===== src/rtl/cpu_types_pkg.sv =====
// Shared CPU-wide scalar types.
package cpu_types_pkg;
  localparam int unsigned CPU_WORD_W = 32;
  typedef logic [CPU_WORD_W-1:0] word_t;
endpackage


===== src/rtl/mem_arbiter_pkg.sv =====
// Types shared by the unified-RAM arbiter and its watchdog.
package mem_arbiter_pkg;
  typedef cpu_types_pkg::word_t word_t;

  typedef enum logic [1:0] {
    FREE   = 2'd0,
    BUSY   = 2'd1,
    ACCESS = 2'd2,
    ERROR  = 2'd3
  } ramstate_t;

  typedef enum logic [1:0] {
    IDLE = 2'd0,
    IACC = 2'd1,
    DACC = 2'd2
  } arb_state_t;
endpackage


===== src/rtl/mem_arb_watchdog.sv =====
// Saturating access-age counter; expire_o is high once TIMEOUT-1 cycles have elapsed.
module mem_arb_watchdog #(
  parameter int unsigned TIMEOUT = 64
) (
  input  logic clk_i,
  input  logic rst_i,
  input  logic clr_i,
  input  logic en_i,
  output logic expire_o
);
  localparam int unsigned CW = $clog2(TIMEOUT);
  localparam logic [CW-1:0] LAST = CW'(TIMEOUT - 1);

  logic [CW-1:0] cnt_q, cnt_d;

  always_comb begin
    cnt_d = cnt_q;
    if (clr_i)
      cnt_d = '0;
    else if (en_i && (cnt_q != LAST))
      cnt_d = cnt_q + 1'b1;
  end

  always_ff @(posedge clk_i) begin
    if (rst_i) cnt_q <= '0;
    else       cnt_q <= cnt_d;
  end

  assign expire_o = (cnt_q == LAST);
endmodule


===== src/rtl/mem_arbiter.sv =====
// Unified-RAM arbiter: data side has priority, one IDLE cycle between accesses.
// Optional instruction-starvation guard enabled by MEM_ARB_FAIRNESS_EN.
module mem_arbiter
  import mem_arbiter_pkg::*;
#(
  parameter int unsigned WORD_W     = 32,
  parameter int unsigned TIMEOUT    = 64,
  parameter int unsigned STARVE_MAX = 4
) (
  input  logic              CLK,
  input  logic              RST,
  input  logic              iREN,
  input  logic [WORD_W-1:0] iaddr,
  output logic              ihit,
  output logic [WORD_W-1:0] iload,
  input  logic              dREN,
  input  logic              dWEN,
  input  logic [WORD_W-1:0] daddr,
  input  logic [WORD_W-1:0] dstore,
  output logic              dhit,
  output logic [WORD_W-1:0] dload,
  output logic              ramREN,
  output logic              ramWEN,
  output logic [WORD_W-1:0] ramaddr,
  output logic [WORD_W-1:0] ramstore,
  input  logic [WORD_W-1:0] ramload,
  input  logic [1:0]        ramstate,
  output logic              mem_err
);
  arb_state_t        state_q, state_d;
  logic [WORD_W-1:0] addr_q, addr_d, store_q, store_d;
  logic              wr_q, wr_d;
  ramstate_t         rs;
  logic              dreq, grant_d, grant_i, starved, expire, done, fail;

  assign rs      = ramstate_t'(ramstate);
  assign dreq    = dREN | dWEN;
  assign grant_d = (state_q == IDLE) && dreq && !starved;
  assign grant_i = (state_q == IDLE) && iREN && !grant_d;
  assign done    = (rs == ACCESS);
  // ACCESS arriving in the expiry cycle still wins over the timeout
  assign fail    = (rs == ERROR) || (expire && !done);

`ifdef MEM_ARB_FAIRNESS_EN
  localparam int unsigned SW = $clog2(STARVE_MAX + 1);
  logic [SW-1:0] starve_q, starve_d;

  assign starved = iREN && (starve_q == SW'(STARVE_MAX));

  always_comb begin
    starve_d = starve_q;
    if (grant_i)
      starve_d = '0;
    else if (grant_d && iREN)
      starve_d = starve_q + 1'b1;
  end

  always_ff @(posedge CLK) begin
    if (RST) starve_q <= '0;
    else     starve_q <= starve_d;
  end
`else
  logic unused_starve_max;
  assign unused_starve_max = (STARVE_MAX == 0);
  assign starved           = 1'b0;
`endif

  mem_arb_watchdog #(.TIMEOUT(TIMEOUT)) u_watchdog (
    .clk_i    (CLK),
    .rst_i    (RST),
    .clr_i    (state_q == IDLE),
    .en_i     (state_q != IDLE),
    .expire_o (expire)
  );

  always_comb begin
    state_d  = state_q;
    addr_d   = addr_q;
    store_d  = store_q;
    wr_d     = wr_q;
    ramREN   = 1'b0;
    ramWEN   = 1'b0;
    ramaddr  = '0;
    ramstore = '0;
    ihit     = 1'b0;
    dhit     = 1'b0;
    iload    = '0;
    dload    = '0;
    mem_err  = 1'b0;
    unique case (state_q)
      IDLE: begin
        if (grant_d) begin
          state_d = DACC;
          addr_d  = daddr;
          wr_d    = dWEN;
          store_d = dWEN ? dstore : '0;
        end else if (grant_i) begin
          state_d = IACC;
          addr_d  = iaddr;
          wr_d    = 1'b0;
          store_d = '0;
        end
      end
      IACC: begin
        ramREN  = 1'b1;
        ramaddr = addr_q;
        if (done) begin
          ihit    = iREN;
          iload   = iREN ? ramload : '0;
          state_d = IDLE;
        end else if (fail) begin
          mem_err = 1'b1;
          state_d = IDLE;
        end
      end
      DACC: begin
        ramREN   = !wr_q;
        ramWEN   = wr_q;
        ramaddr  = addr_q;
        ramstore = store_q;
        if (done) begin
          dhit    = dreq;
          dload   = dreq ? ramload : '0;
          state_d = IDLE;
        end else if (fail) begin
          mem_err = 1'b1;
          state_d = IDLE;
        end
      end
      default: state_d = IDLE;
    endcase
  end

  always_ff @(posedge CLK) begin
    if (RST) begin
      state_q <= IDLE;
      addr_q  <= '0;
      store_q <= '0;
      wr_q    <= 1'b0;
    end else begin
      state_q <= state_d;
      addr_q  <= addr_d;
      store_q <= store_d;
      wr_q    <= wr_d;
    end
  end
endmodule


===== config.mk =====
export PLATFORM = asap7
export DESIGN_NAME = mem_arbiter
export DESIGN_NICKNAME = d
export VERILOG_FILES = /design/src/rtl/cpu_types_pkg.sv /design/src/rtl/mem_arbiter_pkg.sv /design/src/rtl/mem_arb_watchdog.sv /design/src/rtl/mem_arbiter.sv
export SDC_FILE = /design/constraint.sdc
export NUM_CORES = 1
export LEC_CHECK = 0
export BUFFER_PORTS_ARGS = -buffer_cell BUFx4_ASAP7_75t_R
export CORE_ASPECT_RATIO = 0.6
export CORE_MARGIN = 1
export CORE_UTILIZATION = 45
export CORNER = BC
export DETAILED_ROUTE_END_ITERATION = 6
export PLACE_DENSITY = 0.8
export SLEW_MARGIN = 20
export SYNTH_ARGS = -nofsm -noshare
export SYNTH_HDL_FRONTEND = slang
export SYNTH_SLANG_ARGS = --single-unit

===== constraint.sdc =====
# times in ps, capacitances in fF
create_clock -name CLK -period 315 [get_ports CLK]
set_input_delay 15.75 -clock CLK [delete_from_list [all_inputs] [get_ports CLK]]
set_output_delay 15.75 -clock CLK [all_outputs]
set_load 1 [all_outputs]

==> results of run 1 <==
[worst min-delay path, stage by stage]
cell and delay [ps]:
BUFx4 16, OAI22x1 8, BUFx2 14, OAI21x1 6
[worst max path at each step]
stage / from / endpoint / depth (start not counted)
after global routing: state_q[0]$_SDFFE_PP0P_ / ramaddr[3] / 5
after CTS: state_q[0]$_SDFFE_PP0P_ / iload[17] / 4
after global placement: dWEN / dload[7] / 6
final: state_q[0]$_SDFFE_PP0P_ / ramaddr[5] / 5
after detailed placement: state_q[0]$_SDFFE_PP0P_ / iload[17] / 4
after floorplan: state_q[1]$_SDFFE_PP0P_ / ramaddr[10] / 5
[per-layer routing]
metal  up-vias  routed length [µm]  global-route usage [%]
M3         507                 831                   22.37
M1        2438                   -                       -
M4         187                 282                   6.660
M7           -                   0                       0
M5           0                 129                   4.606
M6           0                   0                       0
M2        3066                 655                   26.65
[cell families (layout without fill, tap and decap cells)]
group           count (synthesis)  count (layout)
compound gates                106             106
xor+xnor                        2               2
buf+inv                        53             455
flops                          73              73
simple gates                  255             255
[final cells by class]
cell class	count	area, µm²	area share [%]
flip-flops and latches	73	21.29	21.11
clock inverters	2	0.1458	0.1446
clock buffers	14	2.100	2.082
repair buffers	429	39.16	38.84
multi-input cells	363	35.78	35.48
well taps	66	1.925	1.909
inverters	10	0.4374	0.4338
[sequential cells by signal (all words and copies together) (netlist names)]
name              flops
addr_q               32
store_q              32
u_watchdog.cnt_q      6
state_q               2
wr_q                  1
[cell usage after synthesis (all sizes together)]
cell type,number
NOR2,100
AND2,70
INV,10
AND3,36
OR5,1
OAI21,34
DFFHQN,73
OR3,35
NAND2,8
OR4,1
BUF,43
XNOR2,2
AND5,2
OA21,34
OA211,5
NOR3,1
OAI22,32
AOI211,1
OR2,1
[per-stage QoR]
stage	hold WS [ps]	total power [W]	cells	area [µm²]
floorplan	20.05	0.0005827	489	61.08
global placement	38.28	0.0006806	786	87.29
detailed placement	38.33	0.0006835	786	87.29
CTS	0.1581	0.001034	957	100.8
global route	0.01598	0.001059	957	100.8
finish	0.7358	0.001036	957	100.8
[placed cells by master (no fill, tap or decap), drive strengths merged, types with 2 or more instances in the layout]
cell and count:
OA21 34, OA211 5, OAI22 32, AND5 2, DFFHQN 73, NOR2 100, BUF 443, NAND2 8
AND2 70, XNOR2 2, OAI21 34, INV 12, OR3 35, AND3 36
[power breakdown]
part,internal (W),total [W],switching (W)
Combinational,0.000179,0.000322,0.000143
Clock,0.000175,0.000306,0.000131
Sequential,0.000386,0.000408,0.0000220
Total,0.000740,0.00104,0.000296
==> out/qor.csv, run 1 <==
stage,metric,value,unit
synth,synth-xor-area-share,0.5252,%
clock_network,clockBufferDepth,2,
synth,syn-num-nets,624,
route,drt_pass1_iterations,4,
layout,nets,1021,
synth,synth_area_leaders,"DFFHQNx1 35%, NOR2x1 14%, AND2x2 9.9%, OAI22x1 7.6%, OAI21x1 6.5%",
critical_path,path_cells,INVx1 > NAND2x1 > AND2x2 > NOR2x1 > BUFx4,
clock_network,post-cts-setup-buffer-count,0,
placement,post-dp-hpwl,1388,µm
timing,tightest_slew,167.4,ps
run_status,status,"finished, final reports clean",
placement,pre_cts_ws,87.68,ps
critical_path,r2r.worst_path.cells,6,
flow_run,maxCapViolCount,0,
power,power_density,10280,mW/mm²
synth,post-synth-top-area-cell,DFFHQNx1,
timing,clock.fmax,3514,MHz
synth,synth_compound_area_share,21.06,%
clock_network,clk_pin_slew,18,ps
timing,timing.final.ws_setup,30.43,ps
critical_path,crit_path_max_fanout,32,
route,wl_per_cell,1.984,µm
floorplan,die_area,187.8,µm²
synth,synthDistinctLibCells,24,
route,ant_nets,0,
timing,rsz0062_at_grt,no,
synth,ys_seq_elements,73,
floorplan,initial_core_util,45.66,%
critical_path,worstSetupPathType,reg -> out,
synth,synth_comb_area_leader,simple AND/OR/NAND/NOR gates,
layout,finish.utilization,75.39,%
route,drc,0,
route,vias,6198,
worst_hold_path,min-delay-start,iaddr[9],
route,drt_iter0_drc,87,
worst_hold_path,hold_path.class,in -> reg,
layout,area.growth.synth_to_final,65.10,%
synth,syn_avg_cell_area,0.1249,µm²
layout,antenna_cells,0,
synth,seq_area_frac_synth,34.85,%
critical_path,crit_buf_inv,2,
layout,drive_above_1_share,62.63,%
timing,setup_viol,0,
clock_network,clkLatencyLatePin,47,ps
synth,yosys.area_share.simple,37.00,%
grt,grt_pass1_vias,6026,
floorplan,die_w,17.04,µm
clock_network,cts_tree,built,
floorplan,die_y,11.02,µm
floorplan,num_io_pins,268,
critical_path,cp_slowest_cell,AND2x2,
worst_hold_path,worstHoldEndpoint,addr_q[9]$_SDFFE_PP0P_,
critical_path,worst_ep_required_time,299,ps
route,viasPerCell,6.476,
timing,fin_setup_tns,0,ps
timing,clock_skew,2.566,ps
floorplan,rows,33,
timing,maxSlewViolCount,0,
route,routed_wl,1899,µm
grt,grt_max_degree,38,
placement,gp_congestion,0.6004,
worst_hold_path,worstHoldPathCells,4,
floorplan,core_area,133.8,µm²
grt,grt_pass1_wl,2963,µm
placement,port_buffers,267,
critical_path,critPathLaunchType,flop,
power,leakage,67.11,nW
timing,period_needed,284.6,ps
layout,fill_cells,655,
clock_network,cts_sinks,73,
grt,grt_overflow,0,
clock_network,hold_buffers,155,
critical_path,r2r-end,addr_q[31]$_SDFFE_PP0P_,
synth,synth_area,61.08,µm²
timing,relSlewSlack,47.68,%
synth,yosys_warnings,1,
critical_path,rrSetupSlack,59,ps
clock_network,cts_root_buf,BUFx4,
clock_network,htree_levels,3,
grt,grt_util_all_layers,12.23,%
critical_path,arrival,269,ps
critical_path,cp_top_family,simple AND/OR/NAND/NOR gates,
power,ir_drop,4.142,mV
clock_network,cts_buffers,9,
critical_path,crit_path_max_incr_delay,65,ps
timing,fin_crit_sh,90.34,%
synth,synthAdderAreaFrac,0,%
synth,syn_inst,489,
synth,synth.top_cell.area_share,34.85,%
clock_network,cts_resized,0,
timing,hold_viol,0,
critical_path,rr_startpoint,state_q[0]$_SDFFE_PP0P_,
critical_path,endpoint_kind,output pin,
No activity file was read; power rests on OpenSTA's default activity.
==> run 2, diff against run 1 <==
- ABC_CLOCK_PERIOD_IN_PS: unset -> 315
- BUFFER_PORTS_ARGS: -buffer_cell BUFx4_ASAP7_75t_R -> -buffer_cell BUFx2_ASAP7_75t_R
- CELL_PAD_IN_SITES_DETAIL_PLACEMENT: unset -> 0
- CELL_PAD_IN_SITES_GLOBAL_PLACEMENT: unset -> 2
- CORE_UTILIZATION: 45 -> 29
- PLACE_DENSITY: 0.8 -> unset
- PLACE_DENSITY_LB_ADDON: unset -> 0.1
==> run 2 against run 1 <==
Net effect:
- fmax grew 7.5%
- critical path type unchanged
- non-clock buffer count grew 21
- wire length grew 2.4%
- utilization shrank 30 points
- total power shrank 7.7%
- cell area shrank 6.0%
==> out/qor.csv, run 2 (synthesized netlist as in run 1, its figures left out) <==
stage,metric,value,unit,change
run_status,status,"finished, final reports clean",,unchanged
clock_network,cts_sinks,73,,unchanged
power,ir_drop,3.261,mV,was 4.142 mV
layout,multiInputGateArea,35.78,µm²,unchanged
power,p_comb_share,30.9,%,was 31.1%
layout,final_common_cell,BUFx2,,was BUFx4
route,ant_nets,0,,unchanged
clock_network,clockBufferDepth,2,,unchanged
timing,fin_setup_tns,0,ps,unchanged
power,switching_share,31.08,%,was 28.57%
placement,post-dp-hpwl,1375,µm,was 1388 µm
placement,gp_congestion,0.5414,,was 0.6004
placement,port_buffers,267,,unchanged
layout,nets,1042,,was 1021
floorplan,core_area,206.8,µm²,was 133.8 µm²
power,clock_power_share,26.4,%,was 29.5%
route,dr_wl_m3,823,µm,was 831 µm
timing,hold_viol,0,,unchanged
critical_path,worstSetupPathType,reg -> out,,unchanged
grt,grt_pass1_wl,3013,µm,was 2963 µm
critical_path,critPathLaunchType,flop,,unchanged
clock_network,post-cts-setup-buffer-count,0,,unchanged
clock_network,cts_buffers,9,,unchanged
grt,grt_max_degree,67,,was 38
clock_network,cts_tree,built,,unchanged
route,wl_per_cell,1.956,µm,was 1.984 µm
layout,final_cell_mix,"440 x BUFx2, 100 x NOR2x1, 73 x DFFHQNx1",,"was 276 x BUFx4, 156 x BUFx2, 100 x NOR2x1"
power,finalPower,0.0009562,W,was 0.001036 W
power,seqPwrFrac,42.6,%,was 39.4%
route,routed_wl,1944,µm,was 1899 µm
critical_path,crit_path_max_fanout,13,,was 32
worst_hold_path,hold_path.class,in -> reg,,unchanged
layout,seqCellArea,21.29,µm²,unchanged
timing,clock_skew,3.178,ps,was 2.566 ps
floorplan,die_area,274.6,µm²,was 187.8 µm²
layout,fill_cells,1111,,was 655
grt,grt_pass1_vias,6125,,was 6026
critical_path,worst_ep_required_time,299,ps,about the same
timing,clock.fmax,3777,MHz,was 3514 MHz
flow_run,maxCapViolCount,0,,unchanged
clock_network,clkLatencyLatePin,48,ps,was 47 ps
placement,pre_cts_ws,91.13,ps,was 87.68 ps
critical_path,cp_slowest_cell,DFFHQNx1,,was AND2x2
timing,maxSlewViolCount,0,,unchanged
power,p_switching,0.0002972,W,was 0.0002961 W
clock_network,clk_pin_slew,18,ps,about the same
grt,grt_overflow,0,,unchanged
power,power_density,10090,mW/mm²,was 10280 mW/mm²
route,drt_iter0_drc,126,,was 87
route,drt_pass1_iterations,3,,was 4
timing,fin_crit_sh,84.04,%,was 90.34%
floorplan,die_y,13.24,µm,was 11.02 µm
critical_path,crit_buf_inv,3,,was 2
critical_path,arrival,249,ps,was 269 ps
floorplan,initial_core_util,29.53,%,was 45.66%
layout,area.growth.synth_to_final,55.19,%,was 65.10%
floorplan,rows,41,,was 33
layout,stdcell_count,994,,was 957
grt,grt_util_all_layers,8.457,%,was 12.23%
critical_path,crit_path_max_incr_delay,60,ps,was 65 ps
timing,hold-worst-slack,2.624,ps,was 0.7358 ps
timing,rsz0062_at_grt,no,,unchanged
power,p_int,0.0006589,W,was 0.0007401 W
floorplan,die_w,20.74,µm,was 17.04 µm
timing,setup_viol,0,,unchanged
clock_network,cts_root_buf,BUFx4,,unchanged
clock_network,htree_levels,3,,unchanged
layout,antenna_cells,0,,unchanged
timing,period_needed,264.7,ps,was 284.6 ps
power,leakage,58.66,nW,was 67.11 nW
layout,reg.largest.list,"addr_q (32), store_q (32), u_watchdog.cnt_q (6)",,unchanged
timing,relSlewSlack,59.99,%,was 47.68%
route,wl_m2,796,µm,was 655 µm
route,vias,6148,,was 6198
floorplan,num_io_pins,268,,unchanged
critical_path,path_cells,INVx1 > NAND2x1 > AND2x2 > BUFx3 > NOR2x1 > BUFx2,,was INVx1 > NAND2x1 > AND2x2 > NOR2x1 > BUFx4
route,m4WireLength,180,µm,was 282 µm
critical_path,cp_top_family,simple AND/OR/NAND/NOR gates,,unchanged
layout,drive_above_1_share,63.49,%,was 62.63%
placement,dp_cells,806,,was 786
timing,tightest_slew,128.0,ps,was 167.4 ps
timing,timing.final.ws_setup,50.27,ps,was 30.43 ps
route,viasPerCell,6.185,,was 6.476
critical_path,endpoint_kind,output pin,,unchanged
route,drc,0,,unchanged
-- run 2: cell types whose count changed in the layout (fill, tap and decap cells not counted) --
cell	previous run	this run
BUFx12	0	2
BUFx24	2	0
INVx3	2	4
BUFx6f	0	3
BUFx2	156	440
BUFx4	276	9
BUFx3	7	8
BUFx4f	2	0
-- run 2: final cells by class --
class | count | area share, %
Multi-Input combinational cell | 363 | 37.75
Sequential cell | 73 | 22.46
Tap cell | 82 | 2.523
Timing Repair Buffer | 450 | 34.96
Clock inverter | 4 | 0.3076
Clock buffer | 12 | 1.538
Inverter | 10 | 0.4615
-- run 2: worst paths after layout --
path                                    start                                to  slack [ps]  cells after the start
max                   state_q[0]$_SDFFE_PP0P_                        ramaddr[4]          50                      6
min                                dstore[26]          store_q[26]$_SDFFE_PP0P_           3                      4
max reg2reg           state_q[0]$_SDFFE_PP0P_           addr_q[18]$_SDFFE_PP0P_          63                      7
min reg2reg  u_watchdog.cnt_q[3]$_SDFFE_PP0P_  u_watchdog.cnt_q[3]$_SDFFE_PP0P_          49                      2
-- run 2: tightest hold or removal path: stages --
cell,delay (ps)
BUFx2,10
BUFx2,12
AND3x1,10
OA21x2,15
-- run 2: repair_timing --
action                                  4_1_cts  5_1_grt
hold endpoints to repair                     65       11
endpoints found under the setup margin        0        0
resized for setup                             0        0
hold buffers                                161       11
-- run 2: power groups by stage --
stage	sequential [W]	combinational [W]	clock [W]
finish	0.000408	0.000296	0.000253
global route	0.000409	0.000310	0.000268
CTS	0.000408	0.000294	0.000257
detailed placement	0.000420	0.000234	0
global placement	0.000420	0.000233	0
floorplan	0.000418	0.000165	0
-- run 2: per-layer routing --
layer / global-route usage (%) / vias to the layer above
M4: 3.647 / 177
M1: - / 2480
M2: 19.30 / 3082
M3: 15.23 / 407
M5: 3.610 / 2
M7: 0 / -
M6: 0 / 0
-- run 2: through the flow --
step           util (%)  cell area, µm²
6_report          45.83           94.78
5_1_grt           45.83           94.78
4_1_cts           45.44           93.98
3_5_place_dp      38.92           80.50
3_3_place_gp      38.92           80.50
2_1_floorplan         -           61.08
==> run 3, diff against run 2 <==
- ABC_CLOCK_PERIOD_IN_PS: 315 -> 240
- CORE_UTILIZATION: 29 -> 24
- clock period: 315 -> 240 ps (I/O delays scaled with it)
==> run 3 against run 2 <==
Net effect:
- utilization is 6.2 points lower
- critical path depth down 1
- hold slack got worse by 0.75 ps
- largest cell class is now buffers
==> out/qor.csv, run 3 (synthesized netlist as in run 1, its figures left out) <==
stage,metric,value,unit,change
timing,fin_crit_sh,96.31,%,
critical_path,endpoint_kind,output pin,,unchanged
floorplan,core_area,249.3,µm²,was 206.8 µm²
placement,dp_cells,820,,was 806
route,vias,6351,,was 6148
clock_network,clkLatencyLatePin,48,ps,about the same
layout,stdcell_count,1044,,was 994
critical_path,crit_path_max_fanout,35,,was 13
placement,post-dp-hpwl,1509,µm,was 1375 µm
critical_path,worstSetupPathType,reg -> out,,unchanged
route,drt_iter0_drc,71,,was 126
timing,maxSlewViolCount,0,,unchanged
floorplan,die_w,22.59,µm,was 20.74 µm
grt,grt_overflow,0,,unchanged
floorplan,initial_core_util,24.50,%,was 29.53%
layout,final_common_cell,BUFx2,,unchanged
grt,grt_pass1_wl,3128,µm,was 3013 µm
clock_network,cts_tree,built,,unchanged
layout,drive_above_1_share,65.30,%,was 63.49%
floorplan,die_area,324.4,µm²,was 274.6 µm²
placement,gp_congestion,0.5415,,was 0.5414
route,viasPerCell,6.083,,was 6.185
floorplan,num_io_pins,268,,unchanged
route,wl_per_cell,1.947,µm,was 1.956 µm
timing,rsz0062_at_grt,no,,unchanged
timing,hold-worst-slack,1.878,ps,was 2.624 ps
critical_path,worst_ep_required_time,228,ps,was 299 ps
placement,port_buffers,267,,unchanged
critical_path,critPathLaunchType,flop,,unchanged
route,drt_pass1_iterations,3,,unchanged
timing,tightest_slew,108.8,ps,was 128.0 ps
clock_network,clockBufferDepth,2,,unchanged
layout,nets,1085,,was 1042
layout,antenna_cells,0,,unchanged
timing,period_needed,231.1,ps,
layout,reg.largest.list,"addr_q (32), store_q (32), u_watchdog.cnt_q (6)",,unchanged
layout,finish.utilization,39.63,%,was 45.83%
timing,relSlewSlack,65.99,%,was 59.99%
layout,final_cell_mix,"472 x BUFx2, 100 x NOR2x1, 71 x DFFHQNx1",,"was 440 x BUFx2, 100 x NOR2x1, 73 x DFFHQNx1"
clock_network,cts_sinks,73,,unchanged
grt,grt_pass1_vias,6296,,was 6125
clock_network,clk_pin_slew,19,ps,was 18 ps
route,routed_wl,2033,µm,was 1944 µm
timing,clock_skew,2.813,ps,was 3.178 ps
route,drc,0,,unchanged
route,ant_nets,0,,unchanged
worst_hold_path,hold_path.class,in -> reg,,unchanged
flow_run,maxCapViolCount,0,,unchanged
power,ir_drop,4.863,mV,was 3.261 mV
timing,setup_viol,0,,unchanged
floorplan,rows,45,,was 41
clock_network,htree_levels,3,,unchanged
power,power_density,13190,mW/mm²,was 10090 mW/mm²
critical_path,arrival,219,ps,was 249 ps
grt,grt_util_all_layers,7.531,%,was 8.457%
run_status,status,"finished, final reports clean",,unchanged
timing,timing.final.ws_setup,8.861,ps,was 50.27 ps
placement,pre_cts_ws,44.81,ps,was 91.13 ps
grt,grt_max_degree,39,,was 67
power,leakage,61.90,nW,was 58.66 nW
layout,area.growth.synth_to_final,61.76,%,was 55.19%
timing,hold_viol,0,,unchanged
timing,clock.fmax,4326,MHz,
floorplan,die_y,14.36,µm,was 13.24 µm
timing,fin_setup_tns,0,ps,unchanged
clock_network,cts_buffers,9,,unchanged
clock_network,cts_root_buf,BUFx4,,unchanged
==> run 3: worst paths after layout <==
kind,startpoint,to,slack [ps],cells after the start
setup / recovery,state_q[0]$_SDFFE_PP0P_,ramstore[12],9,5
hold / removal,iaddr[19],addr_q[19]$_SDFFE_PP0P_,2,5
setup reg to reg,state_q[1]$_SDFFE_PP0P_,addr_q[29]$_SDFFE_PP0P_,19,8
hold reg to reg,u_watchdog.cnt_q[3]$_SDFFE_PP0P_,u_watchdog.cnt_q[3]$_SDFFE_PP0P_,48,2
==> run 3: through the flow <==
step	power, W	area (µm²)
after floorplan	0.0007647	61.08
after global placement	0.0008683	81.49
after detailed placement	0.0008689	81.49
after CTS	0.001297	95.67
after global routing	0.001345	98.79
final	0.001303	98.79
==> run 3: cell type report <==
class                   count  area [µm²]
fillers                  1352       150.5
multi-input cells         363       35.78
clock inverters             1     0.07290
well taps                  90       2.624
inverters                  10      0.4374
clock buffers              14       1.808
repair buffers            493       36.76
flip-flops and latches     73       21.32
==> run 3: critical path: stages, from the launching register on <==
cell,delay [ps]
DFFHQNx2,48
BUFx3,19
NAND2x1,12
BUFx6f,23
NOR2x1,18
BUFx2,19
==> run 3: what timing repair did <==
item	CTS	global route
hold buffers	168	34
resized for setup	3	1
setup buffers	0	7
setup endpoints to repair	40	51
endpoints found under the hold margin	65	22
==> run 3: power by group <==
group          internal (W)  switching [W]
sequential         0.000507      0.0000277
clock              0.000191       0.000166
combinational      0.000216       0.000195
total              0.000914       0.000390
==> run 3: metal layers <==
layer,wire [µm],up-vias,GRT usage (%)
M6,0,0,0
M1,-,2565,-
M2,778,3214,15.90
M5,157,0,3.485
M3,910,377,14.21
M7,0,-,0
M4,187,195,3.363
